$ cat src/rtl/fmap_writer_if.sv
// Result-pixel stream into fmap_writer and the feature-map BRAM write port out of it.
interface fmap_writer_if #(
  parameter int unsigned ADDR_W = 13,
  parameter int unsigned DATA_W = 16
);
  logic [DATA_W-1:0] in_pix;
  logic              in_valid;
  logic              in_ready;
  logic              we;
  logic [ADDR_W-1:0] waddr;
  logic [DATA_W-1:0] wdata;

  modport master (output in_pix, in_valid, input in_ready, we, waddr, wdata);
  modport slave  (input in_pix, in_valid, output in_ready, we, waddr, wdata);
endinterface

$ cat src/rtl/fmap_writer.sv
// Writes a row-major result stream into a feature-map BRAM framed by a zero border.
// Build option FMAP_WRITER_RELU_EN clamps negative interior pixels to zero on write.
module fmap_writer #(
  parameter int unsigned IMG_W  = 64,
  parameter int unsigned ADDR_W = 13,
  parameter int unsigned DATA_W = 16
) (
  input  logic         clk,
  input  logic         rst,
  input  logic         start,
  input  logic [6:0]   out_w,
  input  logic [6:0]   out_h,
  input  logic [3:0]   pad_x,
  input  logic [3:0]   pad_y,
  fmap_writer_if.slave bus,
  output logic         busy,
  output logic         done
);
  localparam int unsigned DIM_W     = 8;
  localparam int unsigned SPAN_W    = 32;
  localparam int unsigned ADDR_SPAN = 32'(1) << ADDR_W;

  typedef enum logic [1:0] {IDLE, SCAN, FIN} state_t;
  state_t state;

  logic [DIM_W-1:0]  pw, ph, x_end, y_end, x, y;
  logic [3:0]        px, py;
  logic [ADDR_W-1:0] row_base;

  logic [DIM_W-1:0]  pw_c, ph_c;
  logic              start_ok_c, border_c, advance_c, row_end_c, last_c;
  logic [DATA_W-1:0] pix_c;

  // Padded frame size and acceptance check, evaluated on the live ports
  always_comb begin
    pw_c       = DIM_W'(out_w) + DIM_W'({pad_x, 1'b0});
    ph_c       = DIM_W'(out_h) + DIM_W'({pad_y, 1'b0});
    start_ok_c = start && (out_w != '0) && (out_h != '0)
              && (SPAN_W'(pw_c) <= IMG_W)
              && ((SPAN_W'(ph_c) * IMG_W) <= ADDR_SPAN);
  end

  // Classify the current scan position and decide whether it advances
  always_comb begin
    border_c  = (x < DIM_W'(px)) || (x >= x_end) || (y < DIM_W'(py)) || (y >= y_end);
    advance_c = (state == SCAN) && (border_c || bus.in_valid);
    row_end_c = (x == pw - DIM_W'(1));
    last_c    = row_end_c && (y == ph - DIM_W'(1));
`ifdef FMAP_WRITER_RELU_EN
    pix_c     = bus.in_pix[DATA_W-1] ? '0 : bus.in_pix;
`else
    pix_c     = bus.in_pix;
`endif
  end

  assign bus.in_ready = (state == SCAN) && !border_c;

  // Row base tracks y*IMG_W so the address is an add rather than a multiply
  always_ff @(posedge clk) begin
    if (rst) begin
      state     <= IDLE;
      busy      <= 1'b0;
      done      <= 1'b0;
      bus.we    <= 1'b0;
      bus.waddr <= '0;
      bus.wdata <= '0;
      pw        <= '0;
      ph        <= '0;
      x_end     <= '0;
      y_end     <= '0;
      px        <= '0;
      py        <= '0;
      x         <= '0;
      y         <= '0;
      row_base  <= '0;
    end else begin
      bus.we <= advance_c;
      done   <= (state == FIN);
      if (advance_c) begin
        bus.waddr <= row_base + ADDR_W'(x);
        bus.wdata <= border_c ? '0 : pix_c;
      end
      case (state)
        IDLE: begin
          if (start_ok_c) begin
            pw       <= pw_c;
            ph       <= ph_c;
            px       <= pad_x;
            py       <= pad_y;
            x_end    <= DIM_W'(pad_x) + DIM_W'(out_w);
            y_end    <= DIM_W'(pad_y) + DIM_W'(out_h);
            x        <= '0;
            y        <= '0;
            row_base <= '0;
            busy     <= 1'b1;
            state    <= SCAN;
          end
        end
        SCAN: begin
          if (advance_c) begin
            if (last_c) begin
              busy  <= 1'b0;
              state <= FIN;
            end else if (row_end_c) begin
              x        <= '0;
              y        <= y + DIM_W'(1);
              row_base <= row_base + ADDR_W'(IMG_W);
            end else begin
              x <= x + DIM_W'(1);
            end
          end
        end
        FIN:     state <= IDLE;
        default: state <= IDLE;
      endcase
    end
  end
endmodule

$ cat src/flat_wrapper.sv
// flat-port wrapper written by rule: the top's interface ports become plain ports
module fmap_writer_flat 
#(
  parameter int unsigned IMG_W  = 64,
  parameter int unsigned ADDR_W = 13,
  parameter int unsigned DATA_W = 16
)
  (clk, rst, start, out_w, out_h, pad_x, pad_y, busy, done, bus_in_pix, bus_in_valid, bus_in_ready, bus_we, bus_waddr, bus_wdata);
  fmap_writer_if #(.ADDR_W(ADDR_W), .DATA_W(DATA_W)) bus_i ();
  input  logic clk;
  input  logic rst;
  input  logic start;
  input  logic [6:0] out_w;
  input  logic [6:0] out_h;
  input  logic [3:0] pad_x;
  input  logic [3:0] pad_y;
  output logic busy;
  output logic done;
  input wire logic [$bits(bus_i.in_pix)-1:0] bus_in_pix;
  input wire logic [$bits(bus_i.in_valid)-1:0] bus_in_valid;
  output wire logic [$bits(bus_i.in_ready)-1:0] bus_in_ready;
  output wire logic [$bits(bus_i.we)-1:0] bus_we;
  output wire logic [$bits(bus_i.waddr)-1:0] bus_waddr;
  output wire logic [$bits(bus_i.wdata)-1:0] bus_wdata;
  assign bus_i.in_pix = bus_in_pix;
  assign bus_i.in_valid = bus_in_valid;
  assign bus_in_ready = bus_i.in_ready;
  assign bus_we = bus_i.we;
  assign bus_waddr = bus_i.waddr;
  assign bus_wdata = bus_i.wdata;
  fmap_writer #(.IMG_W(IMG_W), .ADDR_W(ADDR_W), .DATA_W(DATA_W)) u_core (.clk(clk), .rst(rst), .start(start), .out_w(out_w), .out_h(out_h), .pad_x(pad_x), .pad_y(pad_y), .bus(bus_i), .busy(busy), .done(done));
endmodule
$ cat config.mk
export PLATFORM = ihp-sg13g2
export DESIGN_NAME = fmap_writer_flat
export DESIGN_NICKNAME = d
export VERILOG_FILES = /design/src/rtl/fmap_writer_if.sv /design/src/rtl/fmap_writer.sv /design/src/flat_wrapper.sv
export SDC_FILE = /design/constraint.sdc
export NUM_CORES = 1
export LEC_CHECK = 0
export ABC_CLOCK_PERIOD_IN_PS = 2100
export BUFFER_PORTS_ARGS = -buffer_cell sg13g2_buf_2
export CAP_MARGIN = 20
export CORE_MARGIN = 25
export CORE_UTILIZATION = 24
export CTS_BUF_LIST = sg13g2_buf_16
export CTS_CLUSTER_SIZE = 6
export DETAILED_ROUTE_END_ITERATION = 12
export HOLD_SLACK_MARGIN = 0.08
export PLACE_DENSITY = 0.49
export SETUP_SLACK_MARGIN = 0.02
export SLEW_MARGIN = 40
export SYNTH_ARGS = -nofsm -noshare
export SYNTH_HDL_FRONTEND = slang
export SYNTH_SLANG_ARGS = --single-unit
export TNS_END_PERCENT = 5
$ cat constraint.sdc
create_clock -name clk -period 2.1 [get_ports clk]
set_input_delay 0.105 -clock clk [delete_from_list [all_inputs] [get_ports clk]]
set_output_delay 0.105 -clock clk [all_outputs]
set_load 0.005 [all_outputs]
==> impl.org, run 1 <==
** Floorplanning
- Total I/O pin count :: 75
- # rows :: 58
- CORE AREA :: 48700 sq um
- Overall die area :: 74600 sq um
- Count of inserted tapcells :: 0
- The floorplan step set the die width to 273 um.
- Starting density of the core :: 0.245
- Measured along the y axis, the die boundary spans 273 um.

** Synthesis
- Mux share of post-synthesis cell area :: 0.0354
- Main combinational cell family by area after synthesis :: simple AND/OR/NAND/NOR gates
- The synthesized design spends more area on one cell type than any other, namely sg13g2_dfrbpq_1.
- Yosys instantiated no cell more often than sg13g2_dfrbpq_1.
- Cell Area, Synth :: 11900 sq um
- Number of warnings reported in the yosys synthesis log :: 1
- Mean instance size in the synthesized netlist :: 15.0 sq um
- Simple-gate portion of the synthesized area :: 0.271
- Of the total synthesized cell area, the portion taken by XOR and XNOR cells is 0.0632.
- Flops & latches, synth :: 97
- Ranking of synthesized cells by area :: sg13g2_dfrbpq_1, sg13g2_a21oi_1, sg13g2_xnor2_1
- Leading register cell type out of synthesis :: sg13g2_dfrbpq_1
- Top-area cell type share of the netlist area :: 0.398
- The complex-gate fraction of the synthesized area was 0.141.
- The share of the Yosys chip area taken by registers is 0.398.
- Distinct cells, synth :: 40
- The commonest cells after synthesis are sg13g2_dfrbpq_1, sg13g2_a21oi_1, sg13g2_nand2_1.
- Synthesis handed over a netlist of 798 instances.

** Worst setup path
- Startpoint of the lowest-slack register-to-register path :: u_core.pw[1]$_SDFFE_PP0P_
- CP required :: 2210 ps
- Depth of the most critical reg-to-reg path :: 10
- CP Launch Type :: register
- The critical path ends at u_core.y[4]$_SDFFE_PP0P_.
- The worst register-to-register path ends at u_core.y[4]$_SDFFE_PP0P_.
- STA classifies the critical path endpoint as a register.
- Critical path data arrival time :: 1970 ps
- Minimum setup slack among reg-to-reg paths :: 240 ps
- Startpoint of the worst setup timing path :: u_core.pw[1]$_SDFFE_PP0P_
- The worst setup path is of the reg -> reg kind.
- CP Max Fanout :: 8

** Worst hold path
- The path class of the tightest hold or removal check is in -> reg.
- Counting instances, the worst hold path has a depth of 3.

** Clocking
- PostCTS Resize Cnt :: 0
- Clock-pin slew was measured on the worst setup and hold paths at 30 ps.
- The clock net in this run drives a total of 97 sinks.
- The tree is rooted in a sg13g2_buf_16.
- No sink is reached through more buffers than the 2 on the longest clock path.
- The clock reaches the later pin of the worst-skew pair after 220 ps.
- CTS H-tree lvls :: 4
- Number of CTS-inserted buffers :: 17
- CTS tree :: done

** Route
- DRC marker count from the first detailed-route iteration :: 245
- WL Metal4 :: 328 um
- Antenna-violating nets left :: 0
- Detailed routing inserted a total of 5767 vias.
- In the final routing, the length of wire on Metal2 measures 12100 um.
- Wire length on Metal3 :: 13000 um
- Top layer reached by signal wires :: Metal4
- The first detailed-routing pass took 4 iterations.
- Post-Route WL :: 25500 um
- After detailed routing, the number of remaining DRC violations is 0.
- Dividing the detail-routed wire length by the instance count gives 25.1 um.
- Using the TritonRoute via totals, the vias-per-cell ratio works out to 5.69.

** Pwr
- The share of total power dissipated in the clock network is 0.354.
- The worst-case IR drop observed on VDD is 6.01 mV.
- Power density over cell area :: 362 nW/um^2
- Total power after layout :: 5100 uW
- The analysis attributes to net switching a power of 1010 uW.
- Flop pwr share :: 0.521
- The internal portion of the total power is 4080 uW.
- Of the total power, the share spent switching nets is 0.199.
- Summed over all cells, the static leakage comes to 2.22 uW.
- The share of total power dissipated in combinational logic is 0.125.

** Status
- Result of the run :: finished with violations
- The checks that failed: fanout limit.

** STA
- Shortest period the worst path allows :: 1860 ps
- Across all setup checks in the final design, the least slack found is 237 ps.
- Setup repair after global routing missed its margin :: no
- Measured against its own limit, the worst slew margin works out to 0.874.
- Fin Setup TNS :: 0 ps
- Transition time at the pin with the least slew margin :: 315 ps
- Final hold violation count :: 0
- Setup Skew :: 4.36 ps
- In the finished design, the share of the clock period the worst path needs comes to 0.887.
- Across all hold checks on the routed design, the worst slack comes to 131 ps.
- The number of pins exceeding their max-slew limit in the final report came to 0.
- Max-fanout violation count :: 1
- Setup violations remaining at the end of the flow were counted as 0.
- Upper clock frequency limit :: 537 MHz

** Global route
- Number of global-route vias before repair :: 6040
- For this run the aggregate overflow at the end of global routing stands at 0.
- Wire length of the first global-routing pass :: 39600 um
- Maximum number of pins on one net before global-route repair :: 17
- Antenna violations before repair :: 0
- Aggregate global-route resource usage :: 0.0461

** Place
- Pre-CTS setup slack :: 199 ps
- Post-detailed-placement half-perimeter wirelength :: 20300 um
- The count of buffers added on input and output ports is 74.
- At the end of routability-driven placement, the weighted congestion stood at 0.508.
- Cell area after placement :: 12900 sq um

** Finish
- Share of post-route cells with drive strength above 1 :: 0.120
- Nets :: 1043
- Summing all non-filler instances in the final layout gives an area of 14100 sq um.
- Ant. Diodes :: 0
- Area added between synthesis and finish :: 17.9%

** Run
- Across the run, the number of max-cap violations was 0.
==> critical path, stage by stage, from the launching register on <==
cell             delay (ps)
sg13g2_dfrbpq_1         220
sg13g2_nor3_2           230
sg13g2_a21o_1           170
sg13g2_nand4_1          110
sg13g2_a221oi_1         180
sg13g2_buf_2            170
sg13g2_nor2_2           110
sg13g2_buf_2            140
sg13g2_nor4_1           210
sg13g2_a21oi_1          110
sg13g2_a21o_1           110
==> layout make-up <==
cell class / count / area [sq um]
tie: 97 / 704
clock inverter: 15 / 81.6
timing repair buffer: 164 / 1500
inverter: 33 / 181
fill: 3348 / 34600
multi-input combinational: 591 / 6090
clock buffer: 17 / 771
sequential: 97 / 4750
==> flip-flops by register name, indices dropped and copies added, names as in the netlist <==
| register | count |
|---|---|
| u_core.y | 8 |
| u_core.x | 8 |
| u_core.done | 1 |
| u_core.bus.waddr | 13 |
| u_core.x_end | 8 |
| u_core.busy | 1 |
| u_core.state | 2 |
| u_core.row_base | 7 |
| u_core.pw | 8 |
| u_core.bus.we | 1 |
| u_core.y_end | 8 |
| u_core.py | 4 |
| u_core.ph | 8 |
| u_core.px | 4 |
| u_core.bus.wdata | 16 |
==> cells in the final DEF, fill, tap and decap left out, types with 15 or more instances in the layout <==
| master | n |
|---|---|
| sg13g2_inv_1 | 47 |
| sg13g2_dfrbpq_1 | 97 |
| sg13g2_xor2_1 | 15 |
| sg13g2_mux2_1 | 20 |
| sg13g2_o21ai_1 | 20 |
| sg13g2_nor4_1 | 20 |
| sg13g2_and2_1 | 32 |
| sg13g2_nand2_1 | 66 |
| sg13g2_buf_1 | 64 |
| sg13g2_dlygate4sd3_1 | 17 |
| sg13g2_tiehi | 97 |
| sg13g2_nor3_1 | 25 |
| sg13g2_nand3_1 | 39 |
| sg13g2_a22oi_1 | 23 |
| sg13g2_xnor2_1 | 37 |
| sg13g2_a21oi_1 | 75 |
| sg13g2_a221oi_1 | 16 |
| sg13g2_buf_2 | 83 |
| sg13g2_nand2b_1 | 18 |
| sg13g2_nand4_1 | 15 |
| sg13g2_a21o_1 | 23 |
| sg13g2_nor2_1 | 64 |
| sg13g2_buf_16 | 17 |
| sg13g2_nor2b_1 | 32 |
==> power by group through the flow <==
stage / clock [uW] / sequential (uW) / combinational, uW
finish: 1800 / 2660 / 636
CTS: 1840 / 2660 / 637
floorplan: 0 / 2660 / 500
global route: 1920 / 2670 / 715
global placement: 0 / 2680 / 616
detailed placement: 0 / 2680 / 615
==> per-layer routing <==
metal / vias up / track usage
Metal5: - / 0
Metal4: 0 / 0.000291
Metal3: 63 / 0.0837
Metal2: 2573 / 0.102
Metal1: 3131 / -
==> worst min-delay path by stage <==
stage / from / to / slack (ps)
finish: out_w[6] / u_core.x_end[6]$_SDFFE_PP0P_ / 130
global route: out_w[6] / u_core.x_end[6]$_SDFFE_PP0P_ / 110
CTS: out_w[6] / u_core.x_end[6]$_SDFFE_PP0P_ / 100
detailed placement: u_core.pw[7]$_SDFFE_PP0P_ / u_core.pw[7]$_SDFFE_PP0P_ / 290
global placement: u_core.state[0]$_SDFFE_PP0P_ / u_core.done$_SDFF_PP0_ / 270
floorplan: out_w[6] / u_core.x_end[6]$_SDFFE_PP0P_ / 230
==> per-stage QoR <==
step | cells | utilization
after floorplan | 894 | -
after global placement | 963 | 0.265
after detailed placement | 963 | 0.265
after CTS | 1012 | 0.289
final | 1014 | 0.289
after global routing | 1014 | 0.289
==> logic make-up after synthesis <==
family / Yosys count
buf+inv: 109
other cells: 1
flops: 97
simple gates: 356
mux: 23
xor+xnor: 52
compound gates: 160
==> what timing repair did <==
| item | CTS | global route |
|---|---|---|
| endpoints found under the setup margin | 0 | 3 |
| endpoints found under the hold margin | 16 | 0 |
| hold buffers | 17 | 0 |
| setup buffers | 0 | 2 |
No activity file was read; power rests on OpenSTA's default activity.
==> run 2, diff against run 1 <==
--- a/config.mk
+++ b/config.mk
@@ -6,7 +6,7 @@
 export NUM_CORES = 1
 export LEC_CHECK = 0
 export ABC_CLOCK_PERIOD_IN_PS = 2100
-export BUFFER_PORTS_ARGS = -buffer_cell sg13g2_buf_2
+export BUFFER_PORTS_ARGS = -buffer_cell sg13g2_buf_4
 export CAP_MARGIN = 20
 export CORE_MARGIN = 25
 export CORE_UTILIZATION = 24
==> impl.org, run 2 (synthesized netlist as in run 1, its figures left out) <==
** Status
- Result of the run :: finished with violations
- Violations in the final reports :: fanout limit

** Worst setup path
- Minimum setup slack among reg-to-reg paths :: 190 ps (-50 ps)
- By startpoint and endpoint, the worst setup path is classified as reg -> reg.
- The critical path required time is 2200 ps (about the same).
- Startpoint of the lowest-slack register-to-register path :: u_core.ph[0]$_SDFFE_PP0P_
- STA classifies the critical path startpoint as a register.
- Depth of the most critical reg-to-reg path :: 10 (unchanged)
- STA classifies the critical path endpoint as a register.
- FF-to-FF End :: u_core.row_base[8]$_SDFFE_PP0P_
- The maximum net fanout on the critical path came to 8 (unchanged).
- The data arrival time at the worst-slack endpoint was 2000 ps (+30 ps).

** Floorplanning
- Overall die area :: 74600 sq um (unchanged)
- The count of boundary I/O pins came to 75 (unchanged).
- Die height :: 273 um (unchanged)
- The core footprint was 48700 sq um (unchanged).
- The number of rows in the core area came to 58 (unchanged).
- Starting density of the core :: 0.245 (unchanged)
- The tap cell count is 0 (unchanged).
- DIE WIDTH :: 273 um (unchanged)

** Finish
- Final cell count without fillers :: 1023 (+0.89%)
- The number of flip-flops in the largest register came to 16 (unchanged).
- The number of nets in the final layout is 1052 (+0.86%).
- More flip-flops sit in one register than any other, and that register is u_core.bus.wdata.
- The top cell types in the final layout, fill and taps aside, are sg13g2_dfrbpq_1, sg13g2_tiehi, sg13g2_a21oi_1, sg13g2_buf_4, sg13g2_buf_1.
- The largest registers in the layout are u_core.bus.wdata: 16 flops, u_core.bus.waddr: 13 flops.
- Relative to the synthesized area, the layout overhead comes to 22.0%.
- The total inserted antenna cells was 0 (unchanged).
- The fraction of layout instances using a drive strength above 1 was 0.118 (-0.00204).
- The number of inserted filler cells in the final layout was 3300 (-1.4%).

** Clocking
- Clk sinks :: 97 (unchanged)
- Clock tree synthesis selected as its root buffer the cell sg13g2_buf_16.
- Clock Latency Late Sink :: 220 ps (about the same)
- The total CTS buffers is 17 (unchanged).
- The clock-pin slew reported for the worst setup and hold paths after clock tree synthesis was 30 ps (about the same).
- CTS tree :: done
- The maximum buffer depth of the clock tree is 2 (unchanged).
- The level count of the clock H-tree was 4 (unchanged).

** Pwr
- Static leakage :: 2.20 uW (-0.78%)
- The fraction of power consumed by the clock network was 0.350 (-0.004).
- The part of the total power dissipated in sequential elements was 0.519 (-0.002).
- Int Pwr :: 4110 uW (+0.77%)
- The worst supply voltage drop on vdd came to 2.61 mV (-57%).
- The switching power summed over all nets is 1000 uW (-1.2%).
- Share of power burned in combinational logic :: 0.131 (+0.006)
- The fraction of power spent switching nets came to 0.196 (-0.00312).
- Power density over cell area :: 351 nW/um^2 (-3.0%)

** Global route
- The aggregate global routing overflow was 0 (unchanged).
- The number of antenna violations at the first check in global routing came to 0 (unchanged).
- Maximum number of pins on one net before global-route repair :: 17 (unchanged)
- Number of global-route vias before repair :: 6063 (+0.38%)
- Wire length of the first global-routing pass :: 39700 um (+0.29%)
- The global-route usage over all layers came to 0.0462 (about the same).

** STA
- The shortest period the worst path allows came to 1910 ps (+45.1 ps).
- The final period utilization was 0.908 (+0.0215).
- Setup repair after global routing missed its margin :: yes
- The number of max-fanout violations in the final report is 1 (unchanged).
- Transition time at the pin with the least slew margin :: 376 ps (+61.2 ps)
- Final number of max-transition violations :: 0 (unchanged)
- The maximum clock frequency is 524 MHz (-2.4%).
- Slew margin rel. :: 0.850 (-0.0244)
- The final setup violation count was 0 (unchanged).
- The final setup skew was 4.55 ps (+0.187 ps).
- The sum of negative setup slack is 0 ps (unchanged).
- Final hold violation count :: 0 (unchanged)

** Route
- Via total after detailed routing :: 5763 (-0.069%)
- WL Metal4 :: 155 um (-53%)
- The via density per instance was 5.63 (-0.95%).
- Post-Route WL :: 25500 um (about the same)
- Wire length on Metal3 :: 13000 um (-0.67%)
- The total routed wire length on the Metal2 layer is 12400 um (+2.0%).
- The number of detailed-route iterations in the first pass was 4 (unchanged).
- DRC marker count from the first detailed-route iteration :: 212 (-13%)
- Detailed-route DRC error count :: 0 (unchanged)
- The residual antenna-violating net count after detailed routing was 0 (unchanged).
- Wire per inst :: 24.9 um (-0.93%)

** Place
- The total placed cells including tap cells was 972 (+0.93%).
- The number of input and output port buffers inserted was 74 (unchanged).
- Final GP Congestion :: 0.513 (+0.85%)
- The placed wire-length estimate is 20400 um (+0.25%).

** Run
- Max-cap violation count :: 0 (unchanged)

** Worst hold path
- The worst hold path terminates at u_core.x_end[6]$_SDFFE_PP0P_.
- Worst min path class :: in -> reg
- The number of instances on the worst hold path came to 3 (unchanged).
- HP Start :: out_w[6]
-- run 2: routing by layer --
metal / global-route usage / vias to the layer above / part of all wire
Metal2: 0.101 / 2565 / 0.49
Metal4: 0 / 0 / 0.0061
Metal3: 0.0847 / 33 / 0.51
Metal5: 0 / - / 0
Metal1: - / 3165 / -
-- run 2: worst max-delay path by stage --
stage          depth (start not counted)  slack, ps                 startpoint                               end
6_report                              10        190  u_core.ph[0]$_SDFFE_PP0P_   u_core.row_base[8]$_SDFFE_PP0P_
3_3_place_gp                          10        210                   out_h[2]          u_core.y[1]$_SDFFE_PP0P_
4_1_cts                               11         90   u_core.y[5]$_SDFFE_PP0P_  u_core.bus.waddr[9]$_SDFFE_PP0P_
2_1_floorplan                         10        450  u_core.ph[0]$_SDFFE_PP0P_  u_core.row_base[10]$_SDFFE_PP0P_
5_1_grt                               10         20  u_core.pw[1]$_SDFFE_PP0P_          u_core.y[1]$_SDFFE_PP0P_
3_5_place_dp                          11        100   u_core.y[5]$_SDFFE_PP0P_  u_core.bus.waddr[9]$_SDFFE_PP0P_
-- run 2: timing repair --
| action | CTS | global route |
|---|---|---|
| hold endpoints to repair | 17 | 0 |
| hold buffers | 17 | 0 |
| setup buffers | 0 | 2 |
| gates resized for setup | 0 | 2 |
| endpoints found under the setup margin | 0 | 26 |
-- run 2: area by class of cell --
cell class	instances	area (sq um)	share of cell area
timing repair buffer	173	1980	0.136
inverter	33	181	0.0125
clock buffer	17	771	0.0529
tie	97	704	0.0483
sequential	97	4750	0.326
clock inverter	15	81.6	0.00561
multi-input combinational	591	6090	0.418
-- run 2: through the flow --
| step | utilization | hold WS [ps] | setup slack [ps] | power, uW | cell area [sq um] |
|---|---|---|---|---|---|
| after CTS | 0.298 | 107 | 85.7 | 5180 | 14500 |
| after global routing | 0.299 | 116 | 16.0 | 5330 | 14600 |
| after detailed placement | 0.275 | 278 | 96.8 | 3330 | 13400 |
| final | 0.299 | 121 | 192 | 5120 | 14600 |
| after global placement | 0.275 | 280 | 209 | 3330 | 13400 |
| after floorplan | - | 227 | 452 | 3160 | 12600 |
-- run 2: critical path: stages (launching register included) --
cell             delay (ps)
sg13g2_dfrbpq_1         220
sg13g2_or4_1            240
sg13g2_nor3_1           110
sg13g2_mux2_1           190
sg13g2_nor4_1           170
sg13g2_buf_1            160
sg13g2_a21oi_2          100
sg13g2_a21o_2           200
sg13g2_buf_1            160
sg13g2_a21oi_1          120
sg13g2_a21o_1           100
-- run 2: power by group through the flow --
stage | combinational (uW) | clock (uW) | sequential [uW]
floorplan | 500 | 0 | 2660
global placement | 646 | 0 | 2680
detailed placement | 648 | 0 | 2680
CTS | 671 | 1850 | 2660
global route | 748 | 1920 | 2670
finish | 669 | 1790 | 2660
==> run 3, diff against run 2 <==
--- a/config.mk
+++ b/config.mk
@@ -10,7 +10,7 @@
 export CAP_MARGIN = 20
 export CORE_MARGIN = 25
 export CORE_UTILIZATION = 24
-export CTS_BUF_LIST = sg13g2_buf_16
+export CTS_BUF_LIST = sg13g2_buf_8 sg13g2_buf_16
 export CTS_CLUSTER_SIZE = 6
 export DETAILED_ROUTE_END_ITERATION = 12
 export HOLD_SLACK_MARGIN = 0.08
==> impl.org, run 3 (synthesized netlist as in run 1, its figures left out) <==
** Route
- DRC marker count from the first detailed-route iteration :: 255 (+20%)
- Wire per inst :: 24.5 um (-1.5%)
- The number of vias in the routed layout was 5953 (+3.3%).
- Detailed-route DRC error count :: 0 (unchanged)
- Vias per inst :: 5.64 (about the same)
- Antenna-violating nets left :: 0 (unchanged)
- Post-Route WL :: 25900 um (+1.7%)
- The number of detailed-route iterations in the first pass is 4 (unchanged).

** STA
- The worst hold slack came to 102 ps (-19.2 ps).
- Transition time at the pin with the least slew margin :: 379 ps (+2.39 ps)
- Upper clock frequency limit :: 463 MHz (-12%)
- The final setup skew was 4.36 ps (-0.189 ps).
- The final period utilization came to 1.03 (+0.119).
- Final hold violation count :: 0 (unchanged)
- Setup repair after global routing could not meet its margin everywhere.
- The shortest period the worst path allows is 2160 ps (+251 ps).
- Setup violation total in the final timing report :: 1 (+1)
- The number of pins exceeding their max-slew limit in the final report is 0 (unchanged).
- The worst max-slew margin expressed relative to the limit came to 0.849 (-0.000954).
- Max-fanout violation count :: 1 (unchanged)
- The smallest setup slack after layout was -58.6 ps (-251 ps).

** Place
- The placed wire-length estimate is 20400 um (unchanged).
- Buffers on Ports :: 74 (unchanged)
- The setup slack after placement came to 96.8 ps (unchanged).
- The post-placement cell area came to 13400 sq um (unchanged).
- The routability-driven placement congestion ratio was 0.513 (unchanged).

** Pwr
- Sw frac :: 0.198 (+0.00204)
- Flop pwr share :: 0.518 (about the same)
- The fraction of power consumed by the clock network came to 0.344 (-0.006).
- The leakage component of the power came to 2.19 uW (-0.69%).
- Worst vdd ir :: 9.08 mV (+250%)
- The power density over cell area was 344 nW/um^2 (-2.1%).
- Int Pwr :: 4110 uW (about the same)
- The switching power summed over all nets came to 1010 uW (+1.2%).
- The logic gate share of total power came to 0.138 (+0.007).

** Worst setup path
- The slowest stage of the critical path belongs to the cell sg13g2_dlygate4sd3_1.
- Minimum setup slack among reg-to-reg paths :: 200 ps (about the same)
- Depth of the most critical reg-to-reg path :: 10 (unchanged)
- The data arrival time at the worst-slack endpoint was 2330 ps (+330 ps).
- In this design, the critical path's most frequently occurring cell is sg13g2_buf_1.
- CP Max Fanout :: 5 (-3)
- The startpoint identified for the worst register-to-register timing path is u_core.ph[0]$_SDFFE_PP0P_.
- STA classifies the critical path startpoint as an input port.
- FF-to-FF End :: u_core.row_base[8]$_SDFFE_PP0P_
- CP cell instances :: dlygate4sd3_1, buf_4, xnor2_1, buf_1, buf_1, buf_1, buf_1, buf_1, buf_1, buf_1, buf_1, buf_1, buf_1, buf_1, buf_1, buf_1, buf_1, buf_1, buf_1, buf_1, buf_1, xor2_1, nand3_1, a21oi_1
- The critical path required time came to 2270 ps (+70 ps).
- Critical setup path kind :: in -> reg
- Capturing element type of the critical path :: register
- The peak per-stage delay on the critical path was 350 ps (+110 ps).

** Clocking
- The total CTS buffers is 17 (unchanged).
- CTS tree :: done
- The maximum buffer depth of the clock tree came to 2 (unchanged).
- Clock root buffer :: sg13g2_buf_8
- The worst-skew pair later-pin latency was 300 ps (+80 ps).
- CTS H-tree lvls :: 4 (unchanged)
- Clock transition at the registers of the reported paths :: 30 ps (about the same)
- The number of sinks driven by the clock tree was 97 (unchanged).

** Worst hold path
- Hold path endpoint :: u_core.y_end[0]$_SDFFE_PP0P_
- The startpoint identified for the worst hold timing path is out_h[0].
- Worst Hold Path Cells :: 4 (+1)
- Worst min path class :: in -> reg

** Finish
- In the final layout, the registers with the most flip-flops are u_core.bus.wdata: 16 flops, u_core.bus.waddr: 13 flops.
- Ant. Diodes :: 0 (unchanged)
- Cell area after layout :: 14900 sq um (+2.3%)
- Area added between synthesis and finish :: 24.7%
- The number of inserted filler cells in the final layout was 3277 (-0.70%).
- Ranked by flip-flop count, first place goes to u_core.bus.wdata.
- Commonest cells after routing, fill and taps aside :: sg13g2_dfrbpq_1, sg13g2_tiehi, sg13g2_buf_1, sg13g2_a21oi_1, sg13g2_buf_4
- Flip-flop count of the largest register, all copies and words added :: 16 (unchanged)
- The fraction of layout instances using a drive strength above 1 was 0.118 (about the same).
- Area occupied by multi-input gates :: 6090 sq um (about the same)
- Nets :: 1085 (+3.1%)
- The area used by sequential logic in the layout is 4750 sq um (unchanged).

** Status
- Violations in the final reports :: fanout limit, setup timing
- The run finished, with violations left.

** Global route
- The number of antenna violations at the first check in global routing came to 0 (unchanged).
- The via count of the first global-routing pass is 6100 (+0.61%).
- The global-route usage over all layers was 0.0463 (+0.0000903).
- The largest net degree at the start of global routing came to 17 (unchanged).
- Total congestion overflow after global routing :: 0 (unchanged)
- Wire length of the first global-routing pass :: 39900 um (+0.36%)

** Floorplanning
- The total die area is 74600 sq um (unchanged).
- Count of inserted tapcells :: 0 (unchanged)
- The number of rows in the core area is 58 (unchanged).
- The core footprint came to 48700 sq um (unchanged).
- Starting density of the core :: 0.245 (unchanged)
- The chip height is 273 um (unchanged).
- Total I/O pin count :: 75 (unchanged)
- The horizontal die dimension is 273 um (unchanged).

** Run
- Max-cap violation count :: 0 (unchanged)
[run 3: cell count changes in the layout (fill, tap and decap cells not counted)]
| cell | change |
|---|---|
| sg13g2_buf_1 | +19 |
| sg13g2_dlygate4sd3_1 | +10 |
| sg13g2_buf_2 | +3 |
| sg13g2_buf_8 | +2 |
| sg13g2_buf_16 | -1 |
| sg13g2_buf_4 | -1 |
| sg13g2_dlygate4sd2_1 | +1 |
| sg13g2_or4_1 | -1 |
| sg13g2_or4_2 | +1 |
[run 3: area by class of cell]
| type | instances | area share |
|---|---|---|
| clock inverters | 15 | 0.00548 |
| multi-input cells | 591 | 0.409 |
| inverters | 33 | 0.0122 |
| tie cells | 97 | 0.0473 |
| clock buffers | 17 | 0.0503 |
| flip-flops and latches | 97 | 0.319 |
| repair buffers | 206 | 0.157 |
[run 3: through the flow]
stage / TNS [ps] / std cells / total power, uW / utilization
final: -58.6 / 1056 / 5130 / 0.306
after global routing: -172 / 1056 / 5340 / 0.306
after CTS: 0 / 1032 / 5170 / 0.302
after detailed placement: 0 / 972 / 3330 / 0.275
after global placement: 0 / 969 / 3330 / 0.275
after floorplan: 0 / 894 / 3160 / -
[run 3: worst max-delay path by stage]
stage / from / end / depth (start not counted)
2_1_floorplan: u_core.ph[0]$_SDFFE_PP0P_ / u_core.row_base[10]$_SDFFE_PP0P_ / 10
3_3_place_gp: out_h[2] / u_core.y[1]$_SDFFE_PP0P_ / 10
3_5_place_dp: u_core.y[5]$_SDFFE_PP0P_ / u_core.bus.waddr[9]$_SDFFE_PP0P_ / 11
4_1_cts: pad_x[3] / u_core.y_end[6]$_SDFFE_PP0P_ / 11
5_1_grt: out_w[4] / u_core.pw[4]$_SDFFE_PP0P_ / 24
6_report: out_w[4] / u_core.pw[4]$_SDFFE_PP0P_ / 24
[run 3: routing by layer]
layer	vias to the layer above	GRT usage	wire [um]
Metal3	74	0.0846	13000
Metal2	2649	0.102	12500
Metal1	3230	-	-
Metal4	0	0	370
Metal5	-	0	0
[run 3: critical path: cells and delay by family]
| kind | cells | cell delay [ps] |
|---|---|---|
| buffers and inverters | 20 | 1720 |
| AO/OA/AOI/OAI | 1 | 70 |
| AND/OR/NAND/NOR | 1 | 90 |
| XOR/XNOR | 2 | 310 |
[run 3: what timing repair did]
| item | in CTS | in global routing |
|---|---|---|
| setup buffers | 0 | 24 |
| hold endpoints to repair | 28 | 0 |
| hold buffers | 28 | 0 |
| resized for setup | 0 | 8 |
| endpoints found under the setup margin | 0 | 41 |
[run 3: power groups by stage]
stage | clock (uW) | sequential [uW] | combinational (uW)
2_1_floorplan | 0 | 2660 | 500
3_3_place_gp | 0 | 2680 | 646
3_5_place_dp | 0 | 2680 | 648
4_1_cts | 1820 | 2660 | 685
5_1_grt | 1890 | 2660 | 787
6_report | 1760 | 2660 | 706
